This run uses the ASAP7 PDK with modified .lib files. The gates' delay, capacitance and power values were changed, so the results differ from those of the original ASAP7. The other PDK files (.lef, .gds, wire RC) are unchanged.

==> src/rtl/wb_arbiter_pkg.sv <==
// rtl/wb_arbiter_pkg.sv - shared write-back request, buffer entry and register-port types
package wb_arbiter_pkg;

  localparam int RD_W   = 5;
  localparam int DATA_W = 32;

  typedef enum logic {
    EXE_ALU = 1'b0,
    EXE_LSU = 1'b1
  } exe_pipe_e;

  typedef struct packed {
    logic              valid;
    logic [RD_W-1:0]   rd;
    logic [DATA_W-1:0] data;
  } wb_req_t;

  typedef struct packed {
    logic [RD_W-1:0]   rd;
    logic [DATA_W-1:0] data;
  } wb_entry_t;

  typedef struct packed {
    logic              wr_en;
    logic [RD_W-1:0]   rd;
    logic [DATA_W-1:0] wr_data;
  } wb_dispatcher_inf_t;

  function automatic wb_entry_t to_entry(input wb_req_t r);
    wb_entry_t e;
    e.rd   = r.rd;
    e.data = r.data;
    return e;
  endfunction

endpackage

==> src/rtl/wb_fifo.sv <==
// rtl/wb_fifo.sv - per-requester write-back buffer, power-of-two depth, registered pointers
module wb_fifo
  import wb_arbiter_pkg::*;
#(
  parameter int DEPTH = 2
) (
  input  logic      clk,
  input  logic      rst,
  input  logic      push,
  input  wb_entry_t push_data,
  input  logic      pop,
  output wb_entry_t head,
  output logic      empty,
  output logic      full
);

  localparam int AW = $clog2(DEPTH);
  localparam int CW = AW + 1;

  wb_entry_t      mem [DEPTH];
  logic [AW-1:0]  wr_ptr;
  logic [AW-1:0]  rd_ptr;
  logic [CW-1:0]  count;
  logic           do_push;
  logic           do_pop;

  assign empty   = (count == '0);
  assign full    = (count == CW'(DEPTH));
  assign head    = mem[rd_ptr];
  // Guarded here too so a misbehaving caller cannot corrupt the count.
  assign do_push = push && !full;
  assign do_pop  = pop && !empty;

  always_ff @(posedge clk) begin
    if (do_push) mem[wr_ptr] <= push_data;
  end

  always_ff @(posedge clk) begin
    if (rst) begin
      wr_ptr <= '0;
      rd_ptr <= '0;
      count  <= '0;
    end else begin
      if (do_push) wr_ptr <= wr_ptr + 1'b1;
      if (do_pop)  rd_ptr <= rd_ptr + 1'b1;
      case ({do_push, do_pop})
        2'b10:   count <= count + 1'b1;
        2'b01:   count <= count - 1'b1;
        default: count <= count;
      endcase
    end
  end

endmodule

==> src/rtl/wb_arbiter.sv <==
// rtl/wb_arbiter.sv - merges ALU and LSU write-backs onto one register-file port, LSU-first with ALU anti-starvation
module wb_arbiter
  import wb_arbiter_pkg::*;
#(
  parameter int FIFO_DEPTH = 2,
  parameter int MAX_WAIT   = 3
) (
  input  logic              clk,
  input  logic              rst,
  input  logic              alu_wb_valid,
  input  logic [RD_W-1:0]   alu_wb_rd,
  input  logic [DATA_W-1:0] alu_wb_data,
  output logic              alu_wb_ready,
  input  logic              lsu_wb_valid,
  input  logic [RD_W-1:0]   lsu_wb_rd,
  input  logic [DATA_W-1:0] lsu_wb_data,
  output logic              lsu_wb_ready,
  output logic              wr_en,
  output logic [RD_W-1:0]   rd,
  output logic [DATA_W-1:0] wr_data,
  output logic              wb_pending
);

  localparam int WW = $clog2(MAX_WAIT + 1) + 1;

  wb_req_t            alu_req, lsu_req;
  wb_entry_t          alu_head, lsu_head, sel_head;
  logic               alu_empty, lsu_empty, alu_full, lsu_full;
  logic               alu_push, lsu_push, sel_alu, sel_lsu, sel_any;
  exe_pipe_e          sel_pipe;
  logic [WW-1:0]      alu_wait;
  wb_dispatcher_inf_t wb_q;

  assign alu_req = '{valid: alu_wb_valid, rd: alu_wb_rd, data: alu_wb_data};
  assign lsu_req = '{valid: lsu_wb_valid, rd: lsu_wb_rd, data: lsu_wb_data};

  assign alu_wb_ready = !alu_full && !rst;
  assign lsu_wb_ready = !lsu_full && !rst;

  // Writes to x0 are accepted and dropped so they never reach the register file.
  assign alu_push = alu_req.valid && alu_wb_ready && (alu_req.rd != '0);
  assign lsu_push = lsu_req.valid && lsu_wb_ready && (lsu_req.rd != '0);

  wb_fifo #(.DEPTH(FIFO_DEPTH)) u_alu_fifo (
    .clk       (clk),
    .rst       (rst),
    .push      (alu_push),
    .push_data (to_entry(alu_req)),
    .pop       (sel_alu),
    .head      (alu_head),
    .empty     (alu_empty),
    .full      (alu_full)
  );

  wb_fifo #(.DEPTH(FIFO_DEPTH)) u_lsu_fifo (
    .clk       (clk),
    .rst       (rst),
    .push      (lsu_push),
    .push_data (to_entry(lsu_req)),
    .pop       (sel_lsu),
    .head      (lsu_head),
    .empty     (lsu_empty),
    .full      (lsu_full)
  );

  assign sel_alu  = !alu_empty && (lsu_empty || (alu_wait == WW'(MAX_WAIT)));
  assign sel_lsu  = !lsu_empty && !sel_alu;
  assign sel_any  = sel_alu || sel_lsu;
  assign sel_pipe = sel_alu ? EXE_ALU : EXE_LSU;
  assign sel_head = (sel_pipe == EXE_ALU) ? alu_head : lsu_head;

  always_ff @(posedge clk) begin
    if (rst) begin
      alu_wait <= '0;
      wb_q     <= '0;
    end else begin
      if (alu_empty || sel_alu)            alu_wait <= '0;
      else if (alu_wait != WW'(MAX_WAIT))  alu_wait <= alu_wait + 1'b1;
      wb_q.wr_en <= sel_any;
      if (sel_any) begin
        wb_q.rd      <= sel_head.rd;
        wb_q.wr_data <= sel_head.data;
      end
    end
  end

  assign wr_en      = wb_q.wr_en;
  assign rd         = wb_q.rd;
  assign wr_data    = wb_q.wr_data;
  assign wb_pending = !alu_empty || !lsu_empty;

endmodule

==> config.mk <==
export PLATFORM = asap7
export DESIGN_NAME = wb_arbiter
export DESIGN_NICKNAME = d
export VERILOG_FILES = /design/src/rtl/wb_arbiter_pkg.sv /design/src/rtl/wb_fifo.sv /design/src/rtl/wb_arbiter.sv
export SDC_FILE = /design/constraint.sdc
export NUM_CORES = 1
export LEC_CHECK = 0
export BC_NLDM_LIB_FILES = /design/modified/asap7sc7p5t_AO_RVT_FF_nldm_211120.lib /design/modified/asap7sc7p5t_INVBUF_RVT_FF_nldm_220122.lib /design/modified/asap7sc7p5t_OA_RVT_FF_nldm_211120.lib /design/modified/asap7sc7p5t_SIMPLE_RVT_FF_nldm_211120.lib /design/modified/asap7sc7p5t_SEQ_RVT_FF_nldm_220123.lib
export BUFFER_PORTS_ARGS = -buffer_cell BUFx3_ASAP7_75t_R
export CAP_MARGIN = 20
export CORE_MARGIN = 3
export CORE_UTILIZATION = 55
export CORNER = BC
export CTS_CLUSTER_SIZE = 30
export DETAILED_ROUTE_END_ITERATION = 7
export GPL_ROUTABILITY_DRIVEN = 0
export PLACE_DENSITY = 0.77
export SETUP_SLACK_MARGIN = 15.0
export SLEW_MARGIN = 20
export SYNTH_ARGS = -nofsm -noshare
export SYNTH_HDL_FRONTEND = slang
export SYNTH_SLANG_ARGS = --single-unit
==> constraint.sdc <==
# times in ps, capacitances in fF
create_clock -name clk -period 475 [get_ports clk]
set_input_delay 71.25 -clock clk [delete_from_list [all_inputs] [get_ports clk]]
set_output_delay 71.25 -clock clk [all_outputs]
set_load 1 [all_outputs]
==> asap7_excerpts/config.mk <==
# From asap7/config.mk (excerpt)
# The design's config.mk overrides what is set with ?=.
export DONT_USE_CELLS          = *x1p*_ASAP7* *xp*_ASAP7*
export DONT_USE_CELLS          += SDF* ICG*
export IO_PLACER_H             ?= M4
export IO_PLACER_V             ?= M5
export PLACE_DENSITY ?= 0.60
export MIN_ROUTING_LAYER       ?= M2
export MIN_CLK_ROUTING_LAYER   ?= M4
export MAX_ROUTING_LAYER       ?= M7
==> asap7_excerpts/tech.lef <==
# From asap7/lef/asap7_tech_1x_201209.lef (excerpt)
LAYER M1
  TYPE ROUTING ;
  DIRECTION VERTICAL ;
  PITCH 0.036 ;
  WIDTH 0.018 ;
END M1
LAYER M2
  TYPE ROUTING ;
  DIRECTION HORIZONTAL ;
  WIDTH 0.018 ;
  PITCH 0.045 0.036 ;
END M2
LAYER M3
  TYPE ROUTING ;
  DIRECTION VERTICAL ;
  PITCH 0.036 ;
  WIDTH 0.018 ;
END M3
LAYER M4
  TYPE ROUTING ;
  DIRECTION HORIZONTAL ;
  PITCH 0.048 ;
  WIDTH 0.024 ;
END M4
LAYER M5
  TYPE ROUTING ;
  DIRECTION VERTICAL ;
  PITCH 0.048 ;
  WIDTH 0.024 ;
END M5
LAYER M6
  TYPE ROUTING ;
  DIRECTION HORIZONTAL ;
  PITCH 0.064 ;
  WIDTH 0.032 ;
END M6
LAYER M7
  TYPE ROUTING ;
  DIRECTION VERTICAL ;
  PITCH 0.064 ;
  WIDTH 0.032 ;
  TYPE ROUTING ;
  DIRECTION VERTICAL ;
END M7
# From asap7/lef/asap7sc7p5t_28_R_1x_220121a.lef (excerpt)
SITE asap7sc7p5t
  CLASS CORE ;
  SIZE 0.054 BY 0.270 ;
END asap7sc7p5t
==> asap7_excerpts/setRC.tcl <==
# From asap7/setRC.tcl (excerpt)
# Resistance in kohm and capacitance in fF, per um of wire. Final timing uses extracted values instead.
set_layer_rc -layer M2 -resistance 4.62311E-02 -capacitance 1.84542E-01
set_layer_rc -layer M3 -resistance 3.63251E-02 -capacitance 1.53955E-01
set_layer_rc -layer M4 -resistance 2.03083E-02 -capacitance 1.89434E-01
set_layer_rc -layer M5 -resistance 1.93005E-02 -capacitance 1.71593E-01
set_layer_rc -layer M6 -resistance 1.18619E-02 -capacitance 1.76146E-01
set_layer_rc -layer M7 -resistance 1.25311E-02 -capacitance 1.47030E-01
set_wire_rc -signal -resistance 3.23151E-02 -capacitance 1.73323E-01
set_wire_rc -clock -resistance 5.13971E-02 -capacitance 1.44549E-01
==> asap7_excerpts/modified/cells.lib <==
/* Modified .lib (not the original ASAP7 values) */
/* An excerpt, not the whole library; the values are the modified ones that the flow read. It holds,
   for a selection of cell families, the type with the most instances after synthesis of the first
   run. Some cells of the worst setup path after synthesis of the first run are included. Some of
   that path's arcs have their delay table, with only the index points near the path's slews and
   loads. Of an arc's conditions, only those that set its delay on the path are kept. Further tables
   are examples, with their first few index points only. All files have the units and conditions of
   the first. Other cells, attributes and tables are omitted. */
/* /design/modified/asap7sc7p5t_AO_RVT_FF_nldm_211120.lib (modified) */
library (asap7sc7p5t_AO_RVT_FF_nldm_211120) {
  delay_model : table_lookup;
  capacitive_load_unit (1,ff);
  leakage_power_unit : "1pW";
  time_unit : "1ps";
  voltage_unit : "1V";
  nom_voltage : 0.77;
  lu_table_template (delay_template_7x7_x1) {
    variable_1 : input_net_transition;
    variable_2 : total_output_net_capacitance;
  }
  power_lut_template (power_template_7x7_x1) {
    variable_1 : input_transition_time;
    variable_2 : total_output_net_capacitance;
  }
  cell (AO21x1_ASAP7_75t_R) {
    area : 0.08748;
    leakage_power () {
      value : 101.699;
    }
    pin (Y) {
      direction : output;
      function : "(A1 * A2) + (B)";
      max_capacitance : 46.08;
      timing () {
        related_pin : "A1";
        timing_sense : positive_unate;
        timing_type : combinational;
        cell_rise (delay_template_7x7_x1) {
          index_1 ("5, 10, 20");
          index_2 ("0.72, 1.44");
          values ( \
            "16.2433, 19.2398", \
            "17.3998, 20.4013", \
            "19.3148, 22.3711" \
          );
        }
      }
      internal_power () {
        related_pin : "B";
        when : "(!A1 * !A2)";
        rise_power (power_template_7x7_x1) {
          index_1 ("5, 10, 20");
          index_2 ("0.72, 1.44, 2.88");
          values ( \
            "0.217985, 0.22824, 0.237134", \
            "0.207519, 0.215957, 0.225162", \
            "0.20139, 0.209039, 0.218761" \
          );
        }
      }
    }
    pin (A1) {
      direction : input;
      capacitance : 0.725409;
    }
    pin (A2) {
      direction : input;
      capacitance : 0.741982;
    }
    pin (B) {
      direction : input;
      capacitance : 0.742322;
    }
  }
}
/* /design/modified/asap7sc7p5t_INVBUF_RVT_FF_nldm_220122.lib (modified) */
library (asap7sc7p5t_INVBUF_RVT_FF_nldm_211120) {
  lu_table_template (delay_template_7x7_x1) {
    variable_1 : input_net_transition;
    variable_2 : total_output_net_capacitance;
  }
  cell (BUFx12f_ASAP7_75t_R) {
    area : 0.26244;
    pin (Y) {
      direction : output;
      function : "A";
      max_capacitance : 368.64;
      timing () {
        related_pin : "A";
        timing_sense : positive_unate;
        timing_type : combinational;
        cell_rise (delay_template_7x7_x1) {
          index_1 ("10, 20, 40");
          index_2 ("5.76, 11.52, 23.04");
          values ( \
            "17.41, 19.8405, 24.0483", \
            "20.6696, 23.1281, 27.3537", \
            "25.1367, 27.636, 31.933" \
          );
        }
      }
    }
    pin (A) {
      direction : input;
      capacitance : 2.91396;
    }
  }
  cell (BUFx2_ASAP7_75t_R) {
    area : 0.0729;
    leakage_power () {
      value : 174.827;
    }
    pin (Y) {
      direction : output;
      function : "A";
      max_capacitance : 92.16;
    }
    pin (A) {
      direction : input;
      capacitance : 0.646287;
    }
  }
  cell (BUFx3_ASAP7_75t_R) {
    area : 0.08748;
    pin (Y) {
      direction : output;
      function : "A";
      max_capacitance : 92.16;
      timing () {
        related_pin : "A";
        timing_sense : positive_unate;
        timing_type : combinational;
        cell_rise (delay_template_7x7_x1) {
          index_1 ("10, 20");
          index_2 ("5.76, 11.52");
          values ( \
            "23.1404, 30.0927", \
            "26.7167, 33.6126" \
          );
        }
      }
    }
    pin (A) {
      direction : input;
      capacitance : 0.776735;
    }
  }
  cell (BUFx6f_ASAP7_75t_R) {
    area : 0.1458;
    pin (Y) {
      direction : output;
      function : "A";
      max_capacitance : 184.32;
      timing () {
        related_pin : "A";
        timing_sense : positive_unate;
        timing_type : combinational;
        cell_fall (delay_template_7x7_x1) {
          index_1 ("5, 10, 20");
          index_2 ("5.76, 11.52, 23.04");
          values ( \
            "17.4138, 21.0041, 27.3732", \
            "19.6292, 23.246, 29.6022", \
            "23.691, 27.2415, 33.5942" \
          );
        }
      }
    }
    pin (A) {
      direction : input;
      capacitance : 1.49314;
    }
  }
  cell (INVx1_ASAP7_75t_R) {
    area : 0.04374;
    leakage_power () {
      value : 35.2255;
    }
    pin (Y) {
      direction : output;
      function : "!A";
      max_capacitance : 46.08;
    }
    pin (A) {
      direction : input;
      capacitance : 0.560647;
    }
  }
  cell (INVx3_ASAP7_75t_R) {
    area : 0.0729;
    pin (Y) {
      direction : output;
      function : "!A";
      max_capacitance : 92.16;
      timing () {
        related_pin : "A";
        timing_sense : negative_unate;
        timing_type : combinational;
        cell_rise (delay_template_7x7_x1) {
          index_1 ("10, 20");
          index_2 ("1.44, 2.88");
          values ( \
            "6.46288, 8.47537", \
            "8.45063, 11.0807" \
          );
        }
      }
    }
    pin (A) {
      direction : input;
      capacitance : 1.60675;
    }
  }
}
/* /design/modified/asap7sc7p5t_OA_RVT_FF_nldm_211120.lib (modified) */
library (asap7sc7p5t_OA_RVT_FF_nldm_211120) {
  lu_table_template (delay_template_7x7_x1) {
    variable_1 : input_net_transition;
    variable_2 : total_output_net_capacitance;
  }
  cell (OA211x2_ASAP7_75t_R) {
    area : 0.11664;
    pin (Y) {
      direction : output;
      function : "(A1 * B * C) + (A2 * B * C)";
      max_capacitance : 92.16;
      timing () {
        related_pin : "B";
        timing_sense : positive_unate;
        timing_type : combinational;
        when : "(A1 * !A2 * C)";
        cell_rise (delay_template_7x7_x1) {
          index_1 ("5, 10");
          index_2 ("2.88, 5.76");
          values ( \
            "29.7167, 35.9264", \
            "31.0408, 37.2532" \
          );
        }
      }
    }
    pin (A1) {
      direction : input;
      capacitance : 0.465403;
    }
    pin (A2) {
      direction : input;
      capacitance : 0.49056;
    }
    pin (B) {
      direction : input;
      capacitance : 0.375835;
    }
    pin (C) {
      direction : input;
      capacitance : 0.384644;
    }
  }
  cell (OA21x2_ASAP7_75t_R) {
    area : 0.10206;
    leakage_power () {
      value : 219.027;
    }
    pin (Y) {
      direction : output;
      function : "(A1 * B) + (A2 * B)";
      max_capacitance : 92.16;
      timing () {
        related_pin : "A1";
        timing_sense : positive_unate;
        timing_type : combinational;
        cell_rise (delay_template_7x7_x1) {
          index_1 ("20, 40");
          index_2 ("1.44, 2.88");
          values ( \
            "26.1061, 29.3918", \
            "31.4925, 34.8605" \
          );
        }
      }
    }
    pin (A1) {
      direction : input;
      capacitance : 0.531787;
    }
    pin (A2) {
      direction : input;
      capacitance : 0.557701;
    }
    pin (B) {
      direction : input;
      capacitance : 0.547236;
    }
  }
}
/* /design/modified/asap7sc7p5t_SIMPLE_RVT_FF_nldm_211120.lib (modified) */
library (asap7sc7p5t_SIMPLE_RVT_FF_nldm_250407) {
  lu_table_template (delay_template_7x7) {
    variable_1 : input_net_transition;
    variable_2 : total_output_net_capacitance;
  }
  power_lut_template (power_template_7x7) {
    variable_1 : input_transition_time;
    variable_2 : total_output_net_capacitance;
  }
  cell (AND2x2_ASAP7_75t_R) {
    area : 0.08748;
    cell_leakage_power : 142.568;
    leakage_power () {
      value : 142.568;
    }
    pin (Y) {
      direction : output;
      function : "(A * B)";
      max_capacitance : 92.16;
    }
    pin (A) {
      direction : input;
      capacitance : 0.503319;
    }
    pin (B) {
      direction : input;
      capacitance : 0.51354;
    }
  }
  cell (AND3x2_ASAP7_75t_R) {
    area : 0.10206;
    pin (Y) {
      direction : output;
      function : "(A * B * C)";
      max_capacitance : 92.16;
      timing () {
        related_pin : "C";
        timing_sense : positive_unate;
        timing_type : combinational;
        cell_rise (delay_template_7x7) {
          index_1 ("20, 40");
          index_2 ("1.44, 2.88, 5.76");
          values ( \
            "22.1491, 24.9901, 29.6979", \
            "24.101, 26.9969, 31.7874" \
          );
        }
      }
    }
    pin (A) {
      direction : input;
      capacitance : 0.582172;
    }
    pin (B) {
      direction : input;
      capacitance : 0.544978;
    }
    pin (C) {
      direction : input;
      capacitance : 0.574511;
    }
  }
  cell (NAND2x1_ASAP7_75t_R) {
    area : 0.08748;
    cell_leakage_power : 92.739;
    leakage_power () {
      value : 92.739;
    }
    pin (Y) {
      direction : output;
      function : "(!A) + (!B)";
      max_capacitance : 46.08;
      timing () {
        related_pin : "A";
        timing_sense : negative_unate;
        timing_type : combinational;
        cell_rise (delay_template_7x7) {
          index_1 ("5, 10");
          index_2 ("0.72, 1.44, 2.88");
          values ( \
            "7.057, 8.87905, 12.4209", \
            "8.54852, 10.3815, 13.9474" \
          );
        }
      }
    }
    pin (A) {
      direction : input;
      capacitance : 1.19767;
    }
    pin (B) {
      direction : input;
      capacitance : 1.19941;
    }
  }
  cell (NOR2x1_ASAP7_75t_R) {
    area : 0.08748;
    cell_leakage_power : 89.4522;
    leakage_power () {
      value : 89.4522;
    }
    pin (Y) {
      direction : output;
      function : "(!A * !B)";
      max_capacitance : 46.08;
      timing () {
        related_pin : "A";
        timing_sense : negative_unate;
        timing_type : combinational;
        cell_rise (delay_template_7x7) {
          index_1 ("5, 10");
          index_2 ("0.72, 1.44, 2.88");
          values ( \
            "10.1594, 12.9879, 18.5201", \
            "11.9842, 14.903, 20.4629" \
          );
        }
      }
      internal_power () {
        related_pin : "B";
        rise_power (power_template_7x7) {
          index_1 ("5, 10");
          index_2 ("0.72, 1.44, 2.88");
          values ( \
            "1.06065, 1.08517, 1.10488", \
            "1.0334, 1.05373, 1.08052" \
          );
        }
      }
    }
    pin (A) {
      direction : input;
      capacitance : 1.05676;
    }
    pin (B) {
      direction : input;
      capacitance : 1.07106;
    }
  }
  cell (OR5x1_ASAP7_75t_R) {
    area : 0.11664;
    cell_leakage_power : 116.768;
    leakage_power () {
      value : 116.768;
    }
    pin (Y) {
      direction : output;
      function : "(A) + (B) + (C) + (D) + (E)";
      max_capacitance : 46.08;
      timing () {
        related_pin : "A";
        timing_sense : positive_unate;
        timing_type : combinational;
        cell_rise (delay_template_7x7) {
          index_1 ("5, 10");
          index_2 ("0.72, 1.44");
          values ( \
            "11.5731, 13.6408", \
            "13.0396, 15.107" \
          );
        }
      }
    }
    pin (A) {
      direction : input;
      capacitance : 0.624074;
    }
    pin (B) {
      direction : input;
      capacitance : 0.574726;
    }
    pin (C) {
      direction : input;
      capacitance : 0.572521;
    }
    pin (D) {
      direction : input;
      capacitance : 0.572968;
    }
    pin (E) {
      direction : input;
      capacitance : 0.617814;
    }
  }
  cell (XNOR2x2_ASAP7_75t_R) {
    area : 0.16038;
    cell_leakage_power : 259.333;
    leakage_power () {
      value : 259.333;
    }
    pin (Y) {
      direction : output;
      function : "(A * B) + (!A * !B)";
      max_capacitance : 92.16;
      timing () {
        related_pin : "A";
        timing_sense : non_unate;
        timing_type : combinational;
        cell_rise (delay_template_7x7) {
          index_1 ("5, 10");
          index_2 ("1.44, 2.88");
          values ( \
            "31.1029, 34.504", \
            "32.8361, 36.2452" \
          );
        }
      }
    }
    pin (A) {
      direction : input;
      capacitance : 0.909082;
    }
    pin (B) {
      direction : input;
      capacitance : 0.852046;
    }
  }
}
/* /design/modified/asap7sc7p5t_SEQ_RVT_FF_nldm_220123.lib (modified) */
library (asap7sc7p5t_SEQ_RVT_FF_nldm_220123) {
  lu_table_template (delay_template_7x7) {
    variable_1 : input_net_transition;
    variable_2 : total_output_net_capacitance;
  }
  power_lut_template (passive_power_template_7x1) {
    variable_1 : input_transition_time;
  }
  cell (DFFHQNx1_ASAP7_75t_R) {
    area : 0.2916;
    leakage_power () {
      value : 241.117;
    }
    pin (QN) {
      direction : output;
      function : "IQN";
      max_capacitance : 46.08;
      timing () {
        related_pin : "CLK";
        timing_sense : non_unate;
        timing_type : rising_edge;
        cell_rise (delay_template_7x7) {
          index_1 ("5, 10, 20");
          index_2 ("0.72, 1.44");
          values ( \
            "45.9067, 50.4372", \
            "48.0458, 52.5222", \
            "51.5327, 56.066" \
          );
        }
      }
    }
    pin (CLK) {
      direction : input;
      capacitance : 0.53245;
      internal_power () {
        when : "(!D * !QN)";
        fall_power (passive_power_template_7x1) {
          index_1 ("5, 10");
          values ( \
            "1.1387, 1.12951" \
          );
        }
      }
    }
    pin (D) {
      direction : input;
      capacitance : 0.633777;
    }
    ff (IQN,IQNN) {
      clocked_on : "CLK";
      next_state : "!D";
    }
  }
}
Results with the modified .lib:
Yosys cells after proc, flatten, opt, wreduce, memory -nomap -nowiden
Memory sizes are Yosys's and may differ from the RTL's. A register that Yosys moved wholly into a read port is not among the register bits.
Index checks and enable logic that the tools add are counted.
{"block": "totals", "memories": 2, "ram_bits": 148, "wordCells": 69, "output_inout_bits": 41, "register_bits": 49, "in_bits": 78}
{"block": "classes", "mux": 11, "add_sub_neg": 9, "eq_ne": 8, "reduce_logical": 29}
{"name": "u_alu_fifo.mem", "words": 2, "width": 37, "read_ports": 1, "rd_ports_with_merged_regs": 1, "wr": 1, "line": "wb_fifo.sv:20", "source": "wb_entry_t mem [DEPTH];"}
{"name": "u_lsu_fifo.mem", "words": 2, "width": 37, "read_ports": 1, "rd_ports_with_merged_regs": 1, "wr": 1, "line": "wb_fifo.sv:20"}
{"cell": "37-bit two-way mux", "count": 1}
{"cell": "1-bit logical AND", "count": 12}
{"cell": "5-bit nonzero test", "count": 2}
{"cell": "2-bit == test, second input constant", "count": 4}
{"cell": "1-bit two-way mux", "count": 8}
{"cell": "2-bit one-hot mux with 2 select lines", "count": 2}
{"cell": "1-bit zero test", "count": 6}
{"cell": "1-bit adder, second input constant", "count": 4}
{"cell": "2-bit by 1-bit adder with 2-bit output, second input constant", "count": 2}
{"cell": "2-bit by 1-bit == test with 1-bit output, second input constant", "count": 2}
{"cell": "2-bit zero test", "count": 2}
{"cell": "1-bit logical OR", "count": 4}
{"cell": "2-bit nonzero test", "count": 2}
{"cell": "2-bit by 1-bit subtractor with 2-bit output, second input constant", "count": 2}
{"cell": "3-bit by 1-bit adder with 3-bit output, second input constant", "count": 1}
{"cell": "3-bit by 2-bit == test with 1-bit output, second input constant", "count": 1}
{"cell": "3-bit by 2-bit inequality test with 1-bit output, second input constant", "count": 1}
{"cell": "2-bit OR reduction", "count": 1}

Longest topological paths before layout
Gate-level depths: netlist of the first run.
{"block": "logic_depth", "word_depth": 8, "ltp_mapped": 8, "ltp_nobuf": 5}

Cells and area by module
Synthesis of the first run repeated with hierarchy kept, for this count alone.
{"block": "unflattened", "cells_unflattened": 1021, "area_unflattened_um2": 133.626}
{"module": "wb_fifo", "seq_area_each_um2": 23.036, "instances": 2, "area_each_um2": 51.176, "cells_each": 390}
{"module": "wb_arbiter", "seq_area_each_um2": 11.956, "instances": 1, "area_each_um2": 31.274, "cells_each": 241}

Least setup slack after synthesis of the first run
OpenSTA, ideal clock, no wires.
{"block": "synth_timing", "kind": "input -> register", "from": "in rst", "to": "reg u_alu_fifo.wr_ptr", "setup_time_ps": 20.8, "path_buffers": 3, "required_ps": 454.2, "setup_slack_ps": 225.1, "cell_stages": 7, "arrival_ps": 229.1, "path_cell_list": "BUFx6f -> INVx3 -> OA211x2 -> AND3x2 -> BUFx12f -> BUFx3 -> OA21x2"}
{"block": "synth_between", "elab_chain_cells": 5}
{"element": "from (decl)", "line": "wb_arbiter.sv:9", "source": "input logic rst,"}
{"element": "1-bit zero test", "line": "wb_arbiter.sv:37", "source": "assign alu_wb_ready = !alu_full && !rst;"}
{"element": "1-bit logical AND", "line": "wb_arbiter.sv:37"}
{"element": "1-bit logical AND (2 in series)", "line": "wb_arbiter.sv:41", "source": "assign alu_push = alu_req.valid && alu_wb_ready && (alu_req.rd != '0);"}
{"element": "1-bit logical AND", "line": "wb_fifo.sv:31", "source": "assign do_push = push && !full;"}
{"element": "to (signal assigned)", "line": "wb_fifo.sv:44", "source": "if (do_push) wr_ptr <= wr_ptr + 1'b1;"}
{"element": "to (decl)", "line": "wb_fifo.sv:21", "source": "logic [AW-1:0] wr_ptr;"}
Several ways; a longest one is shown, not always the timed one.
A chain may end at the register's enable or synchronous reset.

Use of the excerpt's cells after synthesis of the first run
{"cell_type": "DFFHQNx1", "count": 199, "total_area_um2": 58.028}
{"cell_type": "AO21x1", "count": 156, "total_area_um2": 13.647}
{"cell_type": "NOR2x1", "count": 148, "total_area_um2": 12.947}
{"cell_type": "AND2x2", "count": 85, "total_area_um2": 7.436}
{"cell_type": "INVx1", "count": 50, "total_area_um2": 2.187}
{"cell_type": "OA21x2", "count": 43, "total_area_um2": 4.389}
{"cell_type": "BUFx2", "count": 32, "total_area_um2": 2.333}
{"cell_type": "BUFx3", "count": 20, "total_area_um2": 1.750}
{"cell_type": "BUFx12f", "count": 15, "total_area_um2": 3.937}
{"cell_type": "NAND2x1", "count": 8, "total_area_um2": 0.700}
{"cell_type": "OA211x2", "count": 4, "total_area_um2": 0.467}
{"cell_type": "OR5x1", "count": 4, "total_area_um2": 0.467}
{"cell_type": "AND3x2", "count": 4, "total_area_um2": 0.408}
{"cell_type": "XNOR2x2", "count": 2, "total_area_um2": 0.321}
{"cell_type": "BUFx6f", "count": 1, "total_area_um2": 0.146}
{"cell_type": "INVx3", "count": 1, "total_area_um2": 0.073}
{"cell_type": "other types (15)", "count": 123, "total_area_um2": 15.965}
{"cell_type": "total", "count": 895, "total_area_um2": 125.198}

Cell delays on the worst setup path before layout of the first run
OpenSTA, ideal clock, no wires.
{"block": "synth_launch", "kind": "input -> register", "input_arrival_ps": 71.2}
{"cell_type": "BUFx6f", "arc": "A -> Y", "edge_in_out": "fall -> fall", "in_slew_ps": 0.0, "output_load_fF": 7.97, "cell_delay_ps": 16.6, "t_out_ps": 87.8}
{"cell_type": "INVx3", "arc": "A -> Y", "edge_in_out": "fall -> rise", "in_slew_ps": 13.3, "output_load_fF": 1.86, "cell_delay_ps": 7.8, "t_out_ps": 95.6}
{"cell_type": "OA211x2", "arc": "B -> Y", "edge_in_out": "rise -> rise", "in_slew_ps": 8.9, "output_load_fF": 3.40, "cell_delay_ps": 31.9, "t_out_ps": 127.5}
{"cell_type": "AND3x2", "arc": "C -> Y", "edge_in_out": "rise -> rise", "in_slew_ps": 21.7, "output_load_fF": 3.56, "cell_delay_ps": 26.3, "t_out_ps": 153.7}
{"cell_type": "BUFx12f", "arc": "A -> Y", "edge_in_out": "rise -> rise", "in_slew_ps": 16.3, "output_load_fF": 15.36, "cell_delay_ps": 23.3, "t_out_ps": 177.1}
{"cell_type": "BUFx3", "arc": "A -> Y", "edge_in_out": "rise -> rise", "in_slew_ps": 16.8, "output_load_fF": 7.03, "cell_delay_ps": 27.1, "t_out_ps": 204.1}
{"cell_type": "OA21x2", "arc": "A1 -> Y", "edge_in_out": "rise -> rise", "in_slew_ps": 22.6, "output_load_fF": 0.63, "cell_delay_ps": 25.0, "t_out_ps": 229.1}
{"block": "synth_path_end", "arrival_ps": 229.1, "required_ps": 454.2, "setup_slack_ps": 225.1}

Results with the modified .lib:
==> impl_metrics.yaml, run 1 <==
sta:
  worst_pin_slew_ps: 257
  period_minus_slack_ps: 345
  whs_ps: 12.4
  rsz0062_at_grt: "false"
  slew_violations: 0
  hold_violations: 0
  layout_setup_ws_ps: 130
  setup_viol: 0
  skew_ps: 6.06
  relSlewSlack: 0.196
  fmax_ghz: 2.90
  finalSetupTns_ps: 0
  fin_crit_sh: 0.727
critical_path:
  r2r_cells: 6
  crit_slowest_cell: "INVx1"
  worstSetupStartpointType: "register"
  r2r_slack_ps: 130
  rr_endpoint: "wr_data[14]$_SDFFE_PP0P_"
  path_cells: "BUFx3, INVx1, AND2x2, AO221x1, OA21x2, OAI22x1"
  crit_path_end_kind: "register"
  arrival_ps: 414
  critPathRequiredTime_ps: 544
  critPathMaxStageDelay_ps: 106
  worstSetupPathType: "register to register"
  crit_fanout: 38
routing:
  first_pass_iters: 4
  drt-vias-per-instance: 7.08
  route.m4.wl_um: 318
  m3_length_mm: 1.20
  num_vias: 8316
  wire_per_inst_um: 2.25
  m2Wirelength_um: 988
  drtIter0Drc: 240
  drt-total-wl_mm: 2.65
  drc: 0
  ant_nets: 0
die:
  die_area_um2: 445
  die_h_um: 21.1
  core_region_area_um2: 219
  io_pins: 119
  rows: 54
  floorplan.initialDensity: 0.572
  die_w_um: 21.1
global_route:
  grt_pass1_wl_mm: 4.03
  grt_max_degree: 48
  grt_pass1_vias: 7601
  track_usage: 0.0711
  grt_overflow: 0
clock_tree:
  cts_resized: 0
  htreeDepth: 4
  root_buffer: "BUFx4"
  cts_setup_buffers: 0
  cts_buffers: 17
  clk-insertion-delay-late_ps: 90
  holdBufCountCts: 74
  clock_sinks: 199
  clk_pin_slew_worst_paths_ps: 22
  clk_path_buf_depth: 2
  tritoncts: "built"
placement:
  dp_cells: 1068
  dp_slack_ps: 129
  portBuffers: 118
  hpwl_mm: 1.88
  place_area_um2: 132
finish:
  antennaDiodeCount: 0
  drive_gt1_frac: 0.391
  layout.cells.non_filler: 1175
  nets: 1132
  design_area_um2: 144
  fin_util: 0.657
  syn2layout_area_growth_pct: 14.8
synth:
  syn_area_um2: 125
  netlist_instances: 895
  syn_nets: 973
  synth_area_leaders: "DFFHQNx1 46%, AO21x1 11%, NOR2x1 10%, AND2x2 5.9%, AO221x1 4.3%"
  synth.avg_cell_area_um2: 0.140
  ys_seq_area_frac: 0.463
  netlist-cell-type-count: 31
  synth_top_area_frac: 0.463
  synth_seq_cells: 199
  ys_warn_count: 1
  yosys.area.top_type: "DFFHQNx1"
pwr:
  leakage_nw: 141
  total_power_mw: 2.83
  pwr_density_cell_nw_per_um2: 19700
  irDropWorstVdd_mv: 6.09
worst_hold_path:
  hold_class: "input pin to register"
  min-delay-start: "lsu_wb_data[30]"
  holdPathStages: 3
  hold_end: "u_lsu_fifo.mem[1][30]$_DFFE_PP_"
run_status:
  status: "complete, no violations"
job:
  cap_violations: 0
[cells in the final DEF, fill, tap and decap left out, drive strengths merged]
master	n
NOR3	1
OR3	1
OR2	1
AND3	5
AOI21	1
AND5	1
OR4	2
OA211	4
AO221	37
XOR2	1
OR5	4
INV	60
OA21	43
NOR2	149
XNOR2	2
AND2	85
OAI21	1
DFFHQN	199
AND4	4
NAND2	8
CKINVDC	5
OAI22	37
BUF	227
AO21	189
[final cells by class]
class / instances / area [um^2]
clock inverters: 14 / 2.60
flip-flops and latches: 199 / 58.0
clock buffers: 18 / 3.54
inverters: 51 / 2.26
well taps: 108 / 3.15
multi-input cells: 576 / 56.6
repair buffers: 209 / 17.5
fillers: 1095 / 75.2
[flip-flops by register name, summed over array words and instances, names as in the netlist, named ones only]
signal             count
alu_wait               3
rd                     5
u_alu_fifo.count       2
u_alu_fifo.mem        74
u_alu_fifo.rd_ptr      1
u_alu_fifo.wr_ptr      1
u_lsu_fifo.count       2
u_lsu_fifo.mem        74
u_lsu_fifo.rd_ptr      1
u_lsu_fifo.wr_ptr      1
wr_data               32
wr_en                  1
[power breakdown]
group	switching, mW	total [mW]	internal [mW]
Sequential	0.0975	1.45	1.35
Clock	0.264	0.587	0.322
Combinational	0.229	0.792	0.564
[worst max-delay path by stage]
stage	to	slack, ps	depth (start not counted)
finish	wr_data[14]$_SDFFE_PP0P_	130	6
global route	wr_data[14]$_SDFFE_PP0P_	118	6
CTS	rd[3]$_SDFFE_PP0P_	133	6
detailed placement	u_lsu_fifo.mem[0][28]$_DFFE_PP_	129	7
global placement	u_alu_fifo.mem[1][19]$_DFFE_PP_	133	7
floorplan	u_alu_fifo.wr_ptr$_SDFFE_PP0P_	225	7
[logic make-up after synthesis]
group / share of synthesized area
buffers and inverters: 0.0842
flip-flops: 0.463
AND/OR/NAND/NOR: 0.186
AO/OA/AOI/OAI: 0.263
XOR/XNOR: 0.00384
[cells in the mapped netlist (all sizes together)]
master / number
AND2: 85
OR5: 4
BUF: 69
OR4: 2
AO21: 189
AOI21: 1
NOR3: 1
AO221: 37
AND5: 1
OA211: 4
NOR2: 149
OAI22: 37
OR2: 1
AND3: 5
AND4: 4
DFFHQN: 199
XOR2: 1
XNOR2: 2
OA21: 43
OR3: 1
INV: 51
OAI21: 1
NAND2: 8
[per-layer routing]
layer | up-vias | global-route usage | part of all wire
M4 | 101 | 0.0353 | 0.12
M3 | 430 | 0.135 | 0.45
M1 | 3355 | - | -
M7 | - | 0 | 0
M6 | 0 | 0 | 0
M2 | 4420 | 0.152 | 0.37
M5 | 10 | 0.0251 | 0.051
[critical path, delay by kind of cell, from the launching register on]
family | cells | cell delay (ps)
buf+inv | 2 | 157
compound gates | 3 | 65
flops | 1 | 52
simple gates | 1 | 39
(Power assumes the default switching activity.)
==> inputs of run 2 (changes only) <==
--- a/config.mk
+++ b/config.mk
@@ -5,11 +5,12 @@
 export SDC_FILE = /design/constraint.sdc
 export NUM_CORES = 1
 export LEC_CHECK = 0
+export ABC_AREA = 1
 export BC_NLDM_LIB_FILES = /design/modified/asap7sc7p5t_AO_RVT_FF_nldm_211120.lib /design/modified/asap7sc7p5t_INVBUF_RVT_FF_nldm_220122.lib /design/modified/asap7sc7p5t_OA_RVT_FF_nldm_211120.lib /design/modified/asap7sc7p5t_SIMPLE_RVT_FF_nldm_211120.lib /design/modified/asap7sc7p5t_SEQ_RVT_FF_nldm_220123.lib
 export BUFFER_PORTS_ARGS = -buffer_cell BUFx3_ASAP7_75t_R
 export CAP_MARGIN = 20
 export CORE_MARGIN = 3
-export CORE_UTILIZATION = 55
+export CORE_UTILIZATION = 53
 export CORNER = BC
 export CTS_CLUSTER_SIZE = 30
 export DETAILED_ROUTE_END_ITERATION = 7
==> constraint.sdc (replaced) <==
# times in ps, capacitances in fF
create_clock -name clk -period 293 [get_ports clk]
set_input_delay 43.95 -clock clk [delete_from_list [all_inputs] [get_ports clk]]
set_output_delay 43.95 -clock clk [all_outputs]
set_load 1 [all_outputs]
Results with the modified .lib:
==> impl_metrics.yaml, run 2 <==
sta:
  fin_crit_sh: 0.921
  layout_setup_ws_ps: 23.2
  hold_violations: 0
  period_minus_slack_ps: 270
  finalSetupTns_ps: 0
  setup_viol: 0
  skew_ps: 7.88
  rsz0062_at_grt: "false"
  fmax_ghz: 3.71
  slew_violations: 0
  worst_pin_slew_ps: 109
  relSlewSlack: 0.658
die:
  die_h_um: 22.0
  rows: 58
  floorplan.initialDensity: 0.543
  io_pins: 119
  core_region_area_um2: 250
  die_area_um2: 485
  die_w_um: 22.0
synth:
  synth_top_area_frac: 0.427
  synth.avg_cell_area_um2: 0.123
  synthArstFlopShare: 0
  ys_seq_area_frac: 0.427
  synth_flop_cell: "DFFHQNx1"
  synth_common_cells: "199 x DFFHQNx1, 174 x AO21x1, 173 x NAND2x1, 124 x INVx1, 118 x AND3x1"
  netlist-cell-type-count: 29
  synth.most_common_cell: "DFFHQNx1"
  syn_area_um2: 136
  syn_nets: 1184
  ys_warn_count: 1
  synth_seq_cells: 199
  synth_area_leaders: "DFFHQNx1 43%, AO21x1 11%, NAND2x1 11%, AND3x1 7.6%, OA21x2 5.9%"
  netlist_instances: 1106
  yosys.area.top_type: "DFFHQNx1"
clock_tree:
  clock_sinks: 199
  cts_setup_buffers: 0
  htreeDepth: 4
  clk_pin_slew_worst_paths_ps: 20
  clk_path_buf_depth: 2
  tritoncts: "built"
  cts_buffers: 17
  root_buffer: "BUFx4"
  clk-insertion-delay-late_ps: 91
finish:
  nFillCells: 1355
  nets: 1436
  reg_top3: "u_alu_fifo.mem: 74 flops, u_lsu_fifo.mem: 74 flops, wr_data: 32 flops"
  final_common_cell: "DFFHQNx1"
  drive_gt1_frac: 0.362
  multi_input_area_um2: 63.2
  design_area_um2: 163
  register_area_um2: 58.1
  layout_common_cells: "195 x DFFHQNx1, 174 x AO21x1, 173 x NAND2x1"
  syn2layout_area_growth_pct: 19.5
  antennaDiodeCount: 0
global_route:
  track_usage: 0.0692
  grt_pass1_vias: 8662
  grt_overflow: 0
  grt_pass1_wl_mm: 4.42
  grt_max_degree: 45
critical_path:
  crit_path_end_kind: "primary output"
  worstSetupStartpointType: "register"
  crit_fanout: 5
  worstSetupPathType: "register to primary output"
  arrival_ps: 226
  critPathRequiredTime_ps: 249
routing:
  num_vias: 9469
  drt-total-wl_mm: 2.80
  wire_per_inst_um: 1.88
  ant_nets: 0
  drt-vias-per-instance: 6.37
  first_pass_iters: 5
  drc: 0
  drtIter0Drc: 226
pwr:
  pwr_density_cell_nw_per_um2: 42700
  leakage_nw: 164
  total_power_mw: 6.95
  irDropWorstVdd_mv: 13.0
placement:
  hpwl_mm: 2.04
  dp_slack_ps: 30.7
  place_area_um2: 145
  portBuffers: 118
worst_hold_path:
  hold_class: "input pin to register"
run_status:
  status: "complete, no violations"
job:
  cap_violations: 0
[run 2: changes by cell type after synthesis, sizes merged, moves of 35 or more]
| cell | change |
|---|---|
| AND2 | -41 |
| OA21 | +35 |
| AO221 | -37 |
| INV | +83 |
| NAND2 | +169 |
| AND3 | +114 |
| OAI22 | -37 |
| NOR2 | -71 |
[run 2: cell type report]
type,instances,area share
timing repair buffer,310,0.158
clock inverter,13,0.0160
sequential,199,0.357
clock buffer,18,0.0218
multi-input combinational,696,0.389
tap,116,0.0208
inverter,134,0.0376
[run 2: worst paths after layout]
path,to,from,cells past startpoint,slack (ps)
setup / recovery,wb_pending,u_lsu_fifo.count[0]$_SDFFE_PP0P_,4,23
hold / removal,u_lsu_fifo.mem[0][28]$_DFFE_PP_,lsu_wb_data[28],4,3
setup reg to reg,u_alu_fifo.mem[0][19]$_DFFE_PP_,u_alu_fifo.count[0]$_SDFFE_PP0P_,9,33
hold reg to reg,u_alu_fifo.mem[0][34]$_DFFE_PP_,u_alu_fifo.mem[0][34]$_DFFE_PP_,2,59
[run 2: worst max-delay path, cell delays in order, from the launching register on]
cell and delay (ps):
DFFHQNx2 71, AND2x2 24, AND2x2 15, INVx2 8, BUFx3 18
[run 2: power by group]
part	leakage, nW	switching (mW)	internal, mW
clock network	8.29	0.435	0.524
registers	49.2	0.213	2.85
logic	107	1.15	1.77
[run 2: logic make-up after synthesis]
kind of cell           after synthesis  synth area share
AND/OR/NAND/NOR                    427             0.280
AO/OA/AOI/OAI                      267             0.182
buffers and inverters              211             0.109
flip-flops                         199             0.427
XOR/XNOR                             2           0.00236
[run 2: per-layer routing]
layer / track usage / part of all wire / wire length [um] / vias up
M4: 0.0285 / 0.095 / 266 / 93
M1: - / - / - / 4018
M6: 0 / 0 / 0 / 0
M3: 0.125 / 0.44 / 1240 / 396
M7: 0 / 0 / 0 / -
M5: 0.0196 / 0.038 / 105 / 0
M2: 0.165 / 0.43 / 1190 / 4962
[run 2: repair_timing]
action                                 in CTS  in global routing
setup endpoints to repair                   0                  1
resized for setup                           0                  3
hold buffers                              153                  9
endpoints found under the hold margin     157                  9
[run 2: stage by stage]
stage | std cells | utilization | hold slack [ps]
finish | 1486 | 0.650 | 3.33
global route | 1486 | 0.650 | 0.0139
CTS | 1477 | 0.647 | 0.158
detailed placement | 1293 | 0.577 | 58.2
global placement | 1293 | 0.577 | 57.4
floorplan | 1106 | - | 36.8
==> inputs of run 3 (changes only) <==
--- a/config.mk
+++ b/config.mk
@@ -9,15 +9,15 @@
 export BC_NLDM_LIB_FILES = /design/modified/asap7sc7p5t_AO_RVT_FF_nldm_211120.lib /design/modified/asap7sc7p5t_INVBUF_RVT_FF_nldm_220122.lib /design/modified/asap7sc7p5t_OA_RVT_FF_nldm_211120.lib /design/modified/asap7sc7p5t_SIMPLE_RVT_FF_nldm_211120.lib /design/modified/asap7sc7p5t_SEQ_RVT_FF_nldm_220123.lib
 export BUFFER_PORTS_ARGS = -buffer_cell BUFx3_ASAP7_75t_R
 export CAP_MARGIN = 20
-export CORE_MARGIN = 3
+export CORE_MARGIN = 0.5
 export CORE_UTILIZATION = 53
 export CORNER = BC
 export CTS_CLUSTER_SIZE = 30
 export DETAILED_ROUTE_END_ITERATION = 7
 export GPL_ROUTABILITY_DRIVEN = 0
+export GPL_TIMING_DRIVEN = 0
 export PLACE_DENSITY = 0.77
 export SETUP_SLACK_MARGIN = 15.0
-export SLEW_MARGIN = 20
 export SYNTH_ARGS = -nofsm -noshare
 export SYNTH_HDL_FRONTEND = slang
 export SYNTH_SLANG_ARGS = --single-unit
Results with the modified .lib:
==> impl_metrics.yaml, run 3 (synthesized netlist as in run 2, its figures left out) <==
clock_tree:
  clk_pin_slew_worst_paths_ps: 21
  clk_path_buf_depth: 2
  cts_buffers: 17
  clk-insertion-delay-late_ps: 90
  root_buffer: "BUFx4"
  tritoncts: "built"
  htreeDepth: 4
  clock_sinks: 199
global_route:
  gr-usage-m3: 0.240
  grt_overflow: 0
  track_usage: 0.117
  grt_most_used_layer: "M2"
  grt_pass1_wl_mm: 4.32
  grtUsagem2: 0.285
  grt_max_degree: 19
  grt_pass1_vias: 9186
  m4_usage: 0.0224
finish:
  reg_top3: "u_alu_fifo.mem: 74 flops, u_lsu_fifo.mem: 74 flops, wr_data: 32 flops"
  drive_gt1_frac: 0.385
  antennaDiodeCount: 0
  final_common_cell: "BUFx2"
  layout_common_cells: "198 x BUFx2, 197 x DFFHQNx1, 174 x AO21x1"
  syn2layout_area_growth_pct: 23.8
  nets: 1490
pwr:
  total_power_mw: 7.06
  leakage_nw: 177
  irDropWorstVdd_mv: 14.7
  pwr_density_cell_nw_per_um2: 41900
critical_path:
  arrival_ps: 225
  crit_path_end_kind: "primary output"
  worstSetupStartpointType: "register"
  worstSetupPathType: "register to primary output"
  critPathRequiredTime_ps: 249
  crit_fanout: 5
sta:
  hold_violations: 0
  layout_setup_ws_ps: 24.0
  relSlewSlack: 0.793
  slew_violations: 0
  whs_ps: 2.80
  rsz0062_at_grt: "false"
  fin_crit_sh: 0.918
  period_minus_slack_ps: 269
  finalSetupTns_ps: 0
  setup_viol: 0
  skew_ps: 7.09
  fmax_ghz: 3.72
  worst_pin_slew_ps: 66.3
routing:
  drtIter0Drc: 140
  drc: 0
  ant_nets: 0
  wire_per_inst_um: 1.77
  first_pass_iters: 4
  drt-vias-per-instance: 6.41
  drt-total-wl_mm: 2.73
  num_vias: 9883
worst_hold_path:
  hold_class: "input pin to register"
die:
  core_region_area_um2: 254
  io_pins: 119
  die_w_um: 17.0
  die_h_um: 17.0
  die_area_um2: 290
  rows: 59
  floorplan.initialDensity: 0.536
placement:
  hpwl_mm: 1.98
  dp_slack_ps: 42.8
  portBuffers: 118
job:
  cap_violations: 0
run_status:
  status: "complete, no violations"
## run 3: cell count changes in the layout (fill, tap and decap cells not counted), sizes merged
cell,previous run,this run
BUF,328,382
INV,142,143
## run 3: final timing paths
kind              slack (ps)                        startpoint                         endpoint  cells past startpoint
setup / recovery          24  u_lsu_fifo.count[0]$_SDFFE_PP0P_                       wb_pending                      4
hold / removal             3                   lsu_wb_data[29]  u_lsu_fifo.mem[0][29]$_DFFE_PP_                      4
setup reg to reg          44  u_alu_fifo.count[1]$_SDFFE_PP0P_  u_alu_fifo.mem[1][26]$_DFFE_PP_                      9
hold reg to reg           59    u_lsu_fifo.mem[0][7]$_DFFE_PP_   u_lsu_fifo.mem[0][7]$_DFFE_PP_                      2
## run 3: layout make-up
class,count,area [um^2]
Inverter,134,6.11
Multi-Input combinational cell,696,63.2
Timing Repair Buffer,287,22.7
Tap cell,118,3.44
Buffer,77,8.69
Clock buffer,18,3.54
Sequential cell,199,58.1
Clock inverter,14,2.67
Fill cell,1348,85.4
## run 3: metrics by stage
step                cell area [um^2]  std cells  utilization
finish                           168       1543        0.664
global route                     168       1543        0.664
CTS                              167       1527        0.659
detailed placement               150       1342        0.590
global placement                 150       1342        0.590
floorplan                        136       1106            -
## run 3: where the power goes
part / switching [mW] / internal, mW
Clock: 0.435 / 0.524
Sequential: 0.200 / 2.85
Combinational: 1.19 / 1.86
## run 3: what timing repair did
action	CTS	global route
gates resized for setup	0	2
hold endpoints to repair	155	11
setup buffers	0	5
hold buffers	153	11
setup endpoints to repair	0	1
## run 3: layer usage
metal	wire length (um)	up-vias
M6	0	0
M5	58	0
M7	0	-
M4	174	90
M1	-	4127
M2	1140	5226
M3	1350	440
## run 3: worst max-delay path: stages, from the launching register on
cell      delay [ps]
DFFHQNx2          70
AND2x2            24
AND2x2            15
INVx2              8
BUFx3             17
